**src/rtl/vga_img_pkg.sv**
```systemverilog
// Shared definitions for the VGA image subsystem.
//   ADDR_W / DATA_W : image ROM address and word widths
//   img_code_e      : 4-bit image codes placed in the upper ROM address bits
//   PORT_*          : requester indices used as read-return tags
package vga_img_pkg;

    localparam int ADDR_W = 9;
    localparam int DATA_W = 32;
    localparam int IMG_W  = 4;
    localparam int ROW_W  = 5;

    typedef enum logic [IMG_W-1:0] {
        IMG_NONE   = 4'd0,
        CALENDARIO = 4'd1,
        CRONO      = 4'd2,
        HORA       = 4'd3,
        AVATAR     = 4'd4
    } img_code_e;

    localparam logic [1:0] PORT_DISP = 2'd0;
    localparam logic [1:0] PORT_AUX1 = 2'd1;
    localparam logic [1:0] PORT_AUX2 = 2'd2;

    // ROM address = {image code, row select}
    function automatic logic [ADDR_W-1:0] make_rom_addr(input img_code_e code,
                                                        input logic [ROW_W-1:0] row);
        return {code, row};
    endfunction

endpackage

```
**src/rtl/linea_latencia_rom.sv**
```systemverilog
// ROM_LAT-deep valid/tag shift register that tracks reads in flight through
// the image ROM. A synchronous clear drops every outstanding read.
//   reloj     : clock
//   clr       : synchronous clear (active high)
//   in_valid  : a read was issued to the ROM
//   in_tag    : port index owning that read
//   out_valid : read data is on the ROM output this cycle
//   out_tag   : port index owning the ROM output
module linea_latencia_rom
    import vga_img_pkg::*;
#(
    parameter int ROM_LAT = 1
) (
    input  logic       reloj,
    input  logic       clr,
    input  logic       in_valid,
    input  logic [1:0] in_tag,
    output logic       out_valid,
    output logic [1:0] out_tag
);

    logic [ROM_LAT-1:0]       vld_q;
    logic [ROM_LAT-1:0][1:0]  tag_q;

    always_ff @(posedge reloj) begin
        if (clr) begin
            vld_q <= '0;
            tag_q <= '0;
        end else begin
            vld_q[0] <= in_valid;
            tag_q[0] <= in_tag;
            for (int i = 1; i < ROM_LAT; i++) begin
                vld_q[i] <= vld_q[i-1];
                tag_q[i] <= tag_q[i-1];
            end
        end
    end

    assign out_valid = vld_q[ROM_LAT-1];
    assign out_tag   = tag_q[ROM_LAT-1];

endmodule

```
**src/rtl/arbitro_rom_imagenes.sv**
```systemverilog
// Arbiter sharing the synchronous image ROM between the pixel path (port 0)
// and two auxiliary readers (ports 1, 2). Port 0 has strict priority; ports 1
// and 2 share a round-robin pointer. The winning address is registered to the
// ROM and the read is tracked so that data returns tagged with its port.
//
// Optional feature macro: ARB_STARVE_GUARD_EN
//   When defined, each auxiliary port has a saturating wait counter; a port
//   that has waited WAIT_MAX cycles beats port 0 for one cycle, and
//   disp_stall flags every cycle in which port 0 was denied.
//
// Ports:
//   reloj, resetM        : clock, synchronous active-high reset
//   req0/addr0           : pixel-path request and address
//   req1/addr1           : auxiliary port 1 request and address
//   req2/addr2           : auxiliary port 2 request and address
//   gnt                  : one-hot grant, combinational
//   rom_addr             : registered ROM address
//   rom_data             : ROM read data
//   rdata/rvalid/rtag    : returned data, valid flag and owning port
//   disp_stall           : port 0 denied this cycle (guard feature only)
module arbitro_rom_imagenes
    import vga_img_pkg::*;
#(
    parameter int ADDR_W   = vga_img_pkg::ADDR_W,
    parameter int DATA_W   = vga_img_pkg::DATA_W,
    parameter int ROM_LAT  = 1,
    parameter int WAIT_MAX = 15
) (
    input  logic              reloj,
    input  logic              resetM,
    input  logic              req0,
    input  logic [ADDR_W-1:0] addr0,
    input  logic              req1,
    input  logic [ADDR_W-1:0] addr1,
    input  logic              req2,
    input  logic [ADDR_W-1:0] addr2,
    output logic [2:0]        gnt,
    output logic [ADDR_W-1:0] rom_addr,
    input  logic [DATA_W-1:0] rom_data,
    output logic [DATA_W-1:0] rdata,
    output logic              rvalid,
    output logic [1:0]        rtag,
    output logic              disp_stall
);

    // 0: port 1 preferred, 1: port 2 preferred
    logic       ptr_aux2;
    logic [2:0] gnt_c;
    logic [1:0] win_tag;
    logic       iss_valid;
    logic [1:0] iss_tag;

`ifdef ARB_STARVE_GUARD_EN
    localparam logic [3:0] WAIT_LIM = 4'(WAIT_MAX);

    logic [3:0] wait1;
    logic [3:0] wait2;
    logic       urg1;
    logic       urg2;

    assign urg1 = req1 && (wait1 >= WAIT_LIM);
    assign urg2 = req2 && (wait2 >= WAIT_LIM);

    // Counters clear on grant or when the request drops, saturate at 15.
    always_ff @(posedge reloj) begin
        if (resetM) begin
            wait1 <= '0;
            wait2 <= '0;
        end else begin
            if (!req1 || gnt_c[1])    wait1 <= '0;
            else if (wait1 != 4'hF)   wait1 <= wait1 + 4'd1;
            if (!req2 || gnt_c[2])    wait2 <= '0;
            else if (wait2 != 4'hF)   wait2 <= wait2 + 4'd1;
        end
    end

    assign disp_stall = req0 && !gnt_c[0] && !resetM;
`else
    logic unused_cfg;
    assign unused_cfg = ^WAIT_MAX;
    assign disp_stall = 1'b0;
`endif

    always_comb begin
        gnt_c = 3'b000;
        if (!resetM) begin
            if (req0)
                gnt_c = 3'b001;
            else if (req1 || req2)
                gnt_c = (req2 && (!req1 || ptr_aux2)) ? 3'b100 : 3'b010;
`ifdef ARB_STARVE_GUARD_EN
            if (urg1 || urg2)
                gnt_c = (urg2 && (!urg1 || ptr_aux2)) ? 3'b100 : 3'b010;
`endif
        end
    end

    assign gnt = gnt_c;

    always_comb begin
        win_tag = PORT_DISP;
        if (gnt_c[1]) win_tag = PORT_AUX1;
        if (gnt_c[2]) win_tag = PORT_AUX2;
    end

    always_ff @(posedge reloj) begin
        if (resetM) begin
            ptr_aux2  <= 1'b0;
            rom_addr  <= '0;
            iss_valid <= 1'b0;
            iss_tag   <= PORT_DISP;
        end else begin
            if (gnt_c[1])      ptr_aux2 <= 1'b1;
            else if (gnt_c[2]) ptr_aux2 <= 1'b0;

            // Idle cycles leave the ROM address where it was.
            case (gnt_c)
                3'b001:  rom_addr <= addr0;
                3'b010:  rom_addr <= addr1;
                3'b100:  rom_addr <= addr2;
                default: rom_addr <= rom_addr;
            endcase

            iss_valid <= |gnt_c;
            iss_tag   <= win_tag;
        end
    end

    // The issue stage lines up with rom_addr; the line covers the ROM latency.
    linea_latencia_rom #(
        .ROM_LAT (ROM_LAT)
    ) u_linea (
        .reloj     (reloj),
        .clr       (resetM),
        .in_valid  (iss_valid),
        .in_tag    (iss_tag),
        .out_valid (rvalid),
        .out_tag   (rtag)
    );

    assign rdata = rom_data;

endmodule

```
**config.mk**
```make
export PLATFORM = asap7
export DESIGN_NAME = arbitro_rom_imagenes
export DESIGN_NICKNAME = d
export VERILOG_FILES = /design/src/rtl/vga_img_pkg.sv /design/src/rtl/linea_latencia_rom.sv /design/src/rtl/arbitro_rom_imagenes.sv
export SDC_FILE = /design/constraint.sdc
export NUM_CORES = 1
export LEC_CHECK = 0
export BUFFER_PORTS_ARGS = -buffer_cell BUFx4_ASAP7_75t_R
export CAP_MARGIN = 0
export CORE_UTILIZATION = 30
export CORNER = BC
export DETAILED_ROUTE_END_ITERATION = 10
export GPL_ROUTABILITY_DRIVEN = 0
export PLACE_DENSITY = 0.77
export SLEW_MARGIN = 20
export SYNTH_ARGS = -nofsm -noshare
export SYNTH_HDL_FRONTEND = slang
export SYNTH_SLANG_ARGS = --single-unit
```
**constraint.sdc**
```tcl
# times in ps, capacitances in fF
create_clock -name reloj -period 123 [get_ports reloj]
set_input_delay 6.15 -clock reloj [delete_from_list [all_inputs] [get_ports reloj]]
set_output_delay 6.15 -clock reloj [all_outputs]
set_load 1 [all_outputs]
```
==> results.md, run 1 <==
Synthesis:
- The simple-gate portion of the synthesized area is 15.7%.
- The top cell type by total area after synthesis is DFFHQNx1_ASAP7_75t_R.
- The share of synthesized registers carrying an async set or reset is 0%.
- The compound-gate portion of the synthesized area is 25.9%.
- The synthesized cell area is 15.1 sq um.
- After Yosys synthesis, XOR and XNOR cells account for 0% of the synthesized area.
- The count of state elements after synthesis is 16.
- Summed over its instances, the top area cell type makes up 30.8% of the synthesized netlist area.
- The gate count after technology mapping is 135.
- For this run, the leading register cell type out of synthesis is DFFHQNx1_ASAP7_75t_R.
- The adder-cell share of the synthesized area is 0%.
- By area the synthesized netlist is led by DFFHQNx1_ASAP7_75t_R (31%), BUFx2_ASAP7_75t_R (17%), OA211x2_ASAP7_75t_R (15%).
- For this run, the number of Yosys warnings is 1.
- The per-instance average area after synthesis is 0.112 sq um.
- The post-synth net total is 199.
- Among all cell types in the netlist, the one instantiated most often is BUFx2_ASAP7_75t_R.
- The main combinational cell family by area after synthesis is buffers and inverters.
- After synthesis, the most frequently instantiated cells are BUFx2_ASAP7_75t_R (36), INVx1_ASAP7_75t_R (19), OA211x2_ASAP7_75t_R (19), DFFHQNx1_ASAP7_75t_R (16), NAND2x1_ASAP7_75t_R (9).
- The post-synthesis sequential area ratio is 30.8%.
- The number of distinct library cells after synthesis is 20.

Placed design:
- Once placement completed, the tool counted placed cells totaling 203.
- Input and output buffers added on the ports amount to 46.
- The placement-stage worst setup slack is -10.3 ps.
- The HPWL reported at the end of detailed placement is 258 um.

Pwr:
- In this run the power density over the cells is 23900 nW/um^2.
- The completed layout was analyzed and its total power is 481 uW.
- Summed over all cells, the static leakage comes to 12.4 nW.
- IR analysis of the VDD net gives a maximum drop of 6.01 mV.

Clock network:
- At the later pin of the worst-skew pair, clock insertion delay measures 32 ps.
- The clock passes through at most 2 buffers.
- After clock tree synthesis, the clock-pin slew on the worst setup and hold paths is 20 ps.
- The clock tree from TritonCTS is done.
- The cell sitting at the root of the clock tree is a BUFx2_ASAP7_75t_R.
- The H-tree depth reported by CTS is 1.
- The post-cts hold buffer count is 0.
- Clock tree synthesis found a total of 16 sinks.
- The number of clock buffers inserted by TritonCTS is 3.

STA:
- The remaining max-slew budget at the tightest pin is 82.4%.
- Setup repair after global routing could not meet its margin everywhere.
- The hold violation count in the final report was 0.
- The time the final worst path needs with I/O delays and setup is 143 ps.
- For this run, the top clock speed supported by timing is 6980 MHz.
- At the pin with the least slew margin, the transition time is 56.2 ps.
- The number of pins with negative max-slew slack in the final report is 0.
- The clock arrives with 2.08 ps of skew.
- The part of the cycle the worst path needs is 117%.
- The number of setup violations in the final report is 11.
- The least setup slack across all paths after layout is -20.4 ps.

Worst setup path:
- STA classifies the critical path endpoint as an output port.
- At the worst endpoint, the arrival time is 137 ps.
- The signal on the critical path passes through OA211x2 > AND2x4 > BUFx6f.
- Along the worst path, the maximum fanout reaches 4.
- STA classifies the critical path startpoint as a flip-flop.
- The slowest stage cell on the critical path is DFFHQNx2_ASAP7_75t_R.
- The count of buffer and inverter cells on the critical path is 1.
- The setup path with the least slack is of type reg2out.
- The kind of cell with the highest combined delay along the critical path is flip-flops.
- For the worst setup path, the data required time is 117 ps.
- In this design, the stage delay of the slowest critical-path cell is 48 ps.

Floorplanning:
- The die covers 82.9 sq um.
- The total I/O pin count is 112.
- The core box area is 49.7 sq um.
- From left edge to right edge, the die measures 9.11 um.
- Measured along the y axis, the die boundary spans 9.11 um.
- The placement row count is 26.
- The starting density of the core is 30.5%.

Global routing:
- The first global-routing pass estimated 491 um of wire.
- The aggregate global-route resource usage is 4.97%.
- The aggregate global routing overflow is 0.
- The number of global-route vias before repair is 1111.
- Entering global routing, the biggest net connects 13 pins.

Routing:
- The length of the first detailed-routing pass in iterations is 2.
- The detail-routed via count per cell is 5.28.
- The final wirelength is 318 um.
- Summed over all nets, wire length on M4 after detailed routing comes to 47 um.
- In the final routing, the length of wire on M2 measures 115 um.
- Detailed routing inserted a total of 1115 vias.
- Wire segments on M3 add up to 128 um in the final route.
- For this run, design rule violations remaining after detail routing come to 0.
- The initial detailed-routing violation count is 23.
- The residual antenna-violating net count after detailed routing is 0.
- Dividing the detail-routed wire length by the instance count gives 1.51 um.

Worst hold path:
- The classification of the worst-slack hold path is in2reg.

Run:
- The number of maximum-capacitance violations is 0.

Final layout:
- The area growth from synthesis to layout is 33.1%.
- The fill cell total of the finished layout is 258.
- The finished layout holds 211 standard cells, fillers aside.
- The fraction of the core area covered by cells at the end of the flow is 40.6%.
- The diode insertion count for antenna repair is 0.
- The post-route netlist has 59.1% of its cells at a drive strength greater than 1.
- The post-layout net count is 224.

Outcome:
- The final reports fail on negative setup slack.
- The flow ran to the end, but the final reports show violations.
==> where the power goes <==
group	internal, mW	switching (mW)
combinational	0.0980	0.0510
clock	0.0526	0.0622
sequential	0.209	0.00862
total	0.359	0.122
==> state kept, by name (all words and copies together) (netlist names) <==
name,flops
iss_tag,2
rom_addr,9
iss_valid,1
u_linea.out_valid,1
ptr_aux2,1
u_linea.out_tag,2
==> cells in the final DEF (no fill, tap or decap), types with 5 or more instances in the layout <==
cell type and n:
BUFx6f_ASAP7_75t_R 7, NAND2x1_ASAP7_75t_R 9, INVx1_ASAP7_75t_R 19, NOR2x1_ASAP7_75t_R 6, AND2x2_ASAP7_75t_R 6, DFFHQNx1_ASAP7_75t_R 15
BUFx3_ASAP7_75t_R 9, OA211x2_ASAP7_75t_R 19, BUFx4_ASAP7_75t_R 44, AO221x1_ASAP7_75t_R 5
==> area by class of cell <==
| type | count | area [sq um] | area share [%] |
|---|---|---|---|
| multi-input cells | 58 | 6.36 | 31.5 |
| repair buffers | 60 | 6.30 | 31.2 |
| flip-flops and latches | 16 | 4.68 | 23.2 |
| well taps | 52 | 1.52 | 7.52 |
| inverters | 20 | 0.933 | 4.63 |
| clock buffers | 4 | 0.335 | 1.66 |
| tie cells | 1 | 0.0437 | 0.217 |
==> worst paths after layout <==
| path | from | end | cells after the start | slack, ps |
|---|---|---|---|---|
| worst max register to register | ptr_aux2 | rom_addr[4] | 4 | -18 |
| worst min register to register | iss_tag[1] | u_linea.out_tag[1] | 1 | 33 |
| worst min-delay path | resetM | iss_tag[1] | 3 | 1 |
| worst max-delay path | ptr_aux2 | gnt[1] | 3 | -20 |
==> routing by layer <==
layer	up-vias	share of wire, %	global-route usage, %
M5	16	7.5	2.15
M3	70	40	8.73
M2	519	36	9.93
M4	54	15	3.34
M7	-	0	0
M1	456	-	-
M6	0	0.63	0.758
==> worst min-delay path, cell delays in order <==
cell,delay (ps)
BUFx4_ASAP7_75t_R,16
NOR2x1_ASAP7_75t_R,9
AND2x2_ASAP7_75t_R,15
==> what timing repair did <==
item | 4_1_cts | 5_1_grt
pin swaps | 7 | 2
setup buffers | 4 | 0
gates cloned | 0 | 0
gates resized for setup | 8 | 0
setup endpoints to repair | 11 | 11
==> per-stage QoR <==
stage          hold WS, ps  instance area (sq um)  setup TNS, ps
2_1_floorplan         14.8                   15.2           -116
3_3_place_gp          12.3                   19.2          -71.3
3_5_place_dp          12.3                   19.2          -83.3
4_1_cts              0.261                   20.2           -155
5_1_grt              0.281                   20.2           -177
6_report              1.09                   20.2           -148
==> kinds of logic (layout without fill, tap and decap cells) <==
group                  count (synthesis)  after routing
AOI/OAI and AO/OA                     32             32
buffers and inverters                 60             84
DFF                                   16             16
other                                  1              1
and+or+nand+nor                       26             26
Power figures use the tool's default switching activity.
==> inputs of run 2 (changes only) <==
--- a/config.mk
+++ b/config.mk
@@ -8,4 +8,5 @@
 export BUFFER_PORTS_ARGS = -buffer_cell BUFx4_ASAP7_75t_R
 export CAP_MARGIN = 0
+export CORE_ASPECT_RATIO = 0.7
 export CORE_UTILIZATION = 30
 export CORNER = BC
==> constraint.sdc (replaced) <==
# times in ps, capacitances in fF
create_clock -name reloj -period 123 [get_ports reloj]
set_input_delay 12.3 -clock reloj [delete_from_list [all_inputs] [get_ports reloj]]
set_output_delay 12.3 -clock reloj [all_outputs]
set_load 1 [all_outputs]
==> run 2 against run 1 <==
The run still ends with negative setup slack unresolved. Non-clock buffer count is 1 higher. Sequential cell count stayed put. Sequential share of layout area hardly changed. Clock power hardly changed. Core utilization is 1.6 points higher. Total power is 2.0% higher. Final cell count is 4.3% lower. Via count is 5.3% higher. Worst setup slack worse by 8.8 ps. Die area is 0.54% higher. Largest cell class is now buffers. Largest power group unchanged.
==> results.md, run 2 (synthesized netlist as in run 1, its figures left out) <==
Final layout:
- The fill cell total of the finished layout came to 258 (unchanged).
- More flip-flops sit in one register than any other, and that register is rom_addr.
- The diode insertion count for antenna repair is 0 (unchanged).
- The post-route non-filler standard cell count is 202 (-4.3%).
- The post-synthesis to final-layout area growth is 33.2% (about the same).
- The number of flip-flops under the largest register name is 9 (unchanged).
- In the layout the commonest cells are BUFx4_ASAP7_75t_R (44), OA211x2_ASAP7_75t_R (19), INVx1_ASAP7_75t_R (17), DFFHQNx1_ASAP7_75t_R (15), BUFx6f_ASAP7_75t_R (10).
- The fraction of final layout cells with drive strength greater than 1 came to 61.3% (+2.1 points).
- The final instance area is 20.2 sq um (about the same).
- The post-layout net count is 225 (+0.45%).
- The library cell used most frequently in the layout, excluding fill and tap cells, is BUFx4_ASAP7_75t_R.

Routing:
- The initial detailed-routing violation count came to 40 (+74%).
- The routed wire length per instance is 1.68 um (+12%).
- The residual antenna-violating net count after detailed routing was 0 (unchanged).
- The detail-routed via count per cell is 5.81 (+10%).
- The length of the first detailed-routing pass in iterations is 4 (+2).
- The routed length on M2 is 115 um (unchanged).
- The routed wire length on M3 was 146 um (+14%).
- The remaining routing DRC violations is 0 (unchanged).
- The M4 layer wire length in the routed design is 36 um (-23%).
- The via total after detailed routing is 1174 (+5.3%).
- The final wirelength is 340 um (+6.9%).

Worst setup path:
- The critical path arrival is 140 ps (+3 ps).
- The critical path in this run is classified as reg2out.
- The cell depth of the worst flop-to-flop path was 5 (+1).
- The worst reg-to-reg setup slack is -28 ps (-10 ps).
- The category of the worst setup path capture point is an output port.
- The data required time at the worst endpoint is 111 ps (-6 ps).
- STA classifies the critical path startpoint as a flip-flop.
- The maximum fanout along the worst path is 3 (-1).
- In this run the critical register-to-register path is captured at rom_addr[5].
- The worst reg2reg path startpoint is ptr_aux2.

Placed design:
- The standard cell area after detailed placement is 18.9 sq um (-1.5%).
- The HPWL reported at the end of detailed placement is 267 um (+3.5%).
- The cell total after placement is 193 (-4.9%).
- The placement-stage worst setup slack is -12.0 ps (-1.69 ps).
- The total of buffers placed on input and output ports is 46 (unchanged).

STA:
- The fmax was 6570 MHz (-5.8%).
- The hold violation count in the final report is 0 (unchanged).
- The slew at the pin closest to its max-slew limit is 33.5 ps (-22.6 ps).
- The post-route clock skew is 1.73 ps (-0.353 ps).
- The time the final worst path needs with I/O delays and setup came to 152 ps (+8.82 ps).
- The part of the cycle the worst path needs came to 124% (+7.2 points).
- The least setup slack across all paths after layout is -29.2 ps (-8.82 ps).
- Setup repair after global routing could not meet its margin everywhere.
- The number of pins with negative max-slew slack in the final report came to 0 (unchanged).
- The remaining max-slew budget at the tightest pin is 89.5% (+7.1 points).
- The number of setup violations in the final report is 12 (+1).
- The setup TNS after final layout came to -244 ps (-95.4 ps).

Floorplanning:
- The starting density of the core is 31.7% (+1.2 points).
- The area of the die is 83.4 sq um (+0.54%).
- The core box area is 47.8 sq um (-3.8%).
- The horizontal extent of the die is 10.5 um (+15%).
- The die height is 7.95 um (-13%).
- The total I/O pin count is 112 (unchanged).
- The placement row count is 21 (-19%).

Outcome:
- The run finished, with violations left.
- The checks that failed: negative setup slack.

Clock network:
- The clock tree root driver cell is BUFx2_ASAP7_75t_R.
- The number of buffers between clock root and the deepest sink is 2 (unchanged).
- The clock latency at the later pin of the worst-skew pair is 32 ps (about the same).
- The number of clock buffers inserted by TritonCTS is 3 (unchanged).
- The sink count of the clock tree is 16 (unchanged).
- The H-tree depth reported by CTS is 1 (unchanged).
- The clock tree from TritonCTS is done.
- The clock transition at the registers of the reported paths is 21 ps (about the same).

Pwr:
- The areal power density over the cells was 24300 nW/um^2 (+1.9%).
- The internal cell power is 363 uW (+1.0%).
- The worst voltage drop across the vdd grid came to 6.61 mV (+9.9%).
- The fraction of power consumed by combinational cells came to 31.6% (+0.6 points).
- The leakage dissipation is 12.8 nW (+3.5%).
- The power dissipated by switching net loads was 128 uW (+4.9%).
- The clock network power share came to 24.1% (+0.3 points).
- The share of total power consumed by net switching is 26.0% (+0.72 points).
- The register share of total power was 44.3% (-0.9 points).

Worst hold path:
- The source of the worst hold timing path is resetM.
- The number of cells on the worst hold path is 3 (unchanged).
- The worst hold path terminates at u_linea.out_tag[1].
- The path class of the tightest hold or removal check is in2reg.

Global routing:
- The largest net degree at the start of global routing is 15 (+2).
- The number of global-route vias before repair came to 1166 (+5.0%).
- The aggregate global-route resource usage was 5.27% (+0.29 points).
- The wire length of the first global-routing pass is 534 um (+8.8%).
- The aggregate global routing overflow is 0 (unchanged).

Run:
- The number of maximum-capacitance violations is 0 (unchanged).
==> run 2: worst max-delay path, cell delays in order (launching register included) <==
cell	delay, ps
DFFHQNx2_ASAP7_75t_R	49
OA211x2_ASAP7_75t_R	30
AND2x4_ASAP7_75t_R	16
BUFx6f_ASAP7_75t_R	11
==> run 2: cell type report <==
type	count	area [sq um]	share of cell area, %
tie	1	0.0437	0.217
tap	42	1.22	6.07
multi-input combinational	58	6.37	31.6
inverter	20	0.962	4.77
timing repair buffer	61	6.56	32.5
sequential	16	4.68	23.2
clock buffer	4	0.335	1.66
==> run 2: how the worst max path moves through the flow <==
stage / from / to / slack (ps) / cells past startpoint
after floorplan: ptr_aux2 / rom_addr[1] / -18 / 4
after global placement: ptr_aux2 / rom_addr[4] / -11 / 3
after detailed placement: req2 / rom_addr[1] / -12 / 6
after CTS: ptr_aux2 / gnt[1] / -29 / 3
after global routing: ptr_aux2 / gnt[1] / -32 / 3
final: ptr_aux2 / gnt[1] / -29 / 3
==> run 2: layer usage <==
metal  vias up  part of all wire [%]  global-route usage, %
M5          20                    11                   3.03
M6           0                   1.5                   1.12
M4          75                    11                   2.07
M7           -                     0                      0
M2         545                    34                   10.3
M1         458                     -                      -
M3          76                    43                   9.93
==> run 2: stage by stage <==
stage	util [%]	power (mW)	hold slack, ps
2_1_floorplan	-	0.324	21.0
3_3_place_gp	39.6	0.366	24.6
3_5_place_dp	39.6	0.367	24.6
4_1_cts	42.1	0.490	9.43
5_1_grt	42.2	0.502	10.8
6_report	42.2	0.491	10.8
==> run 2: timing repair <==
item,in CTS,in global routing
hold buffers,0,0
setup endpoints to repair,11,13
resized for setup,12,3
setup buffers,5,0
pin swaps,18,3
==> run 2: power groups by stage <==
stage | registers, mW | clock network (mW) | logic, mW
floorplan | 0.224 | 0 | 0.0992
global placement | 0.224 | 0 | 0.141
detailed placement | 0.224 | 0 | 0.142
CTS | 0.218 | 0.118 | 0.155
global route | 0.218 | 0.123 | 0.161
finish | 0.218 | 0.118 | 0.155
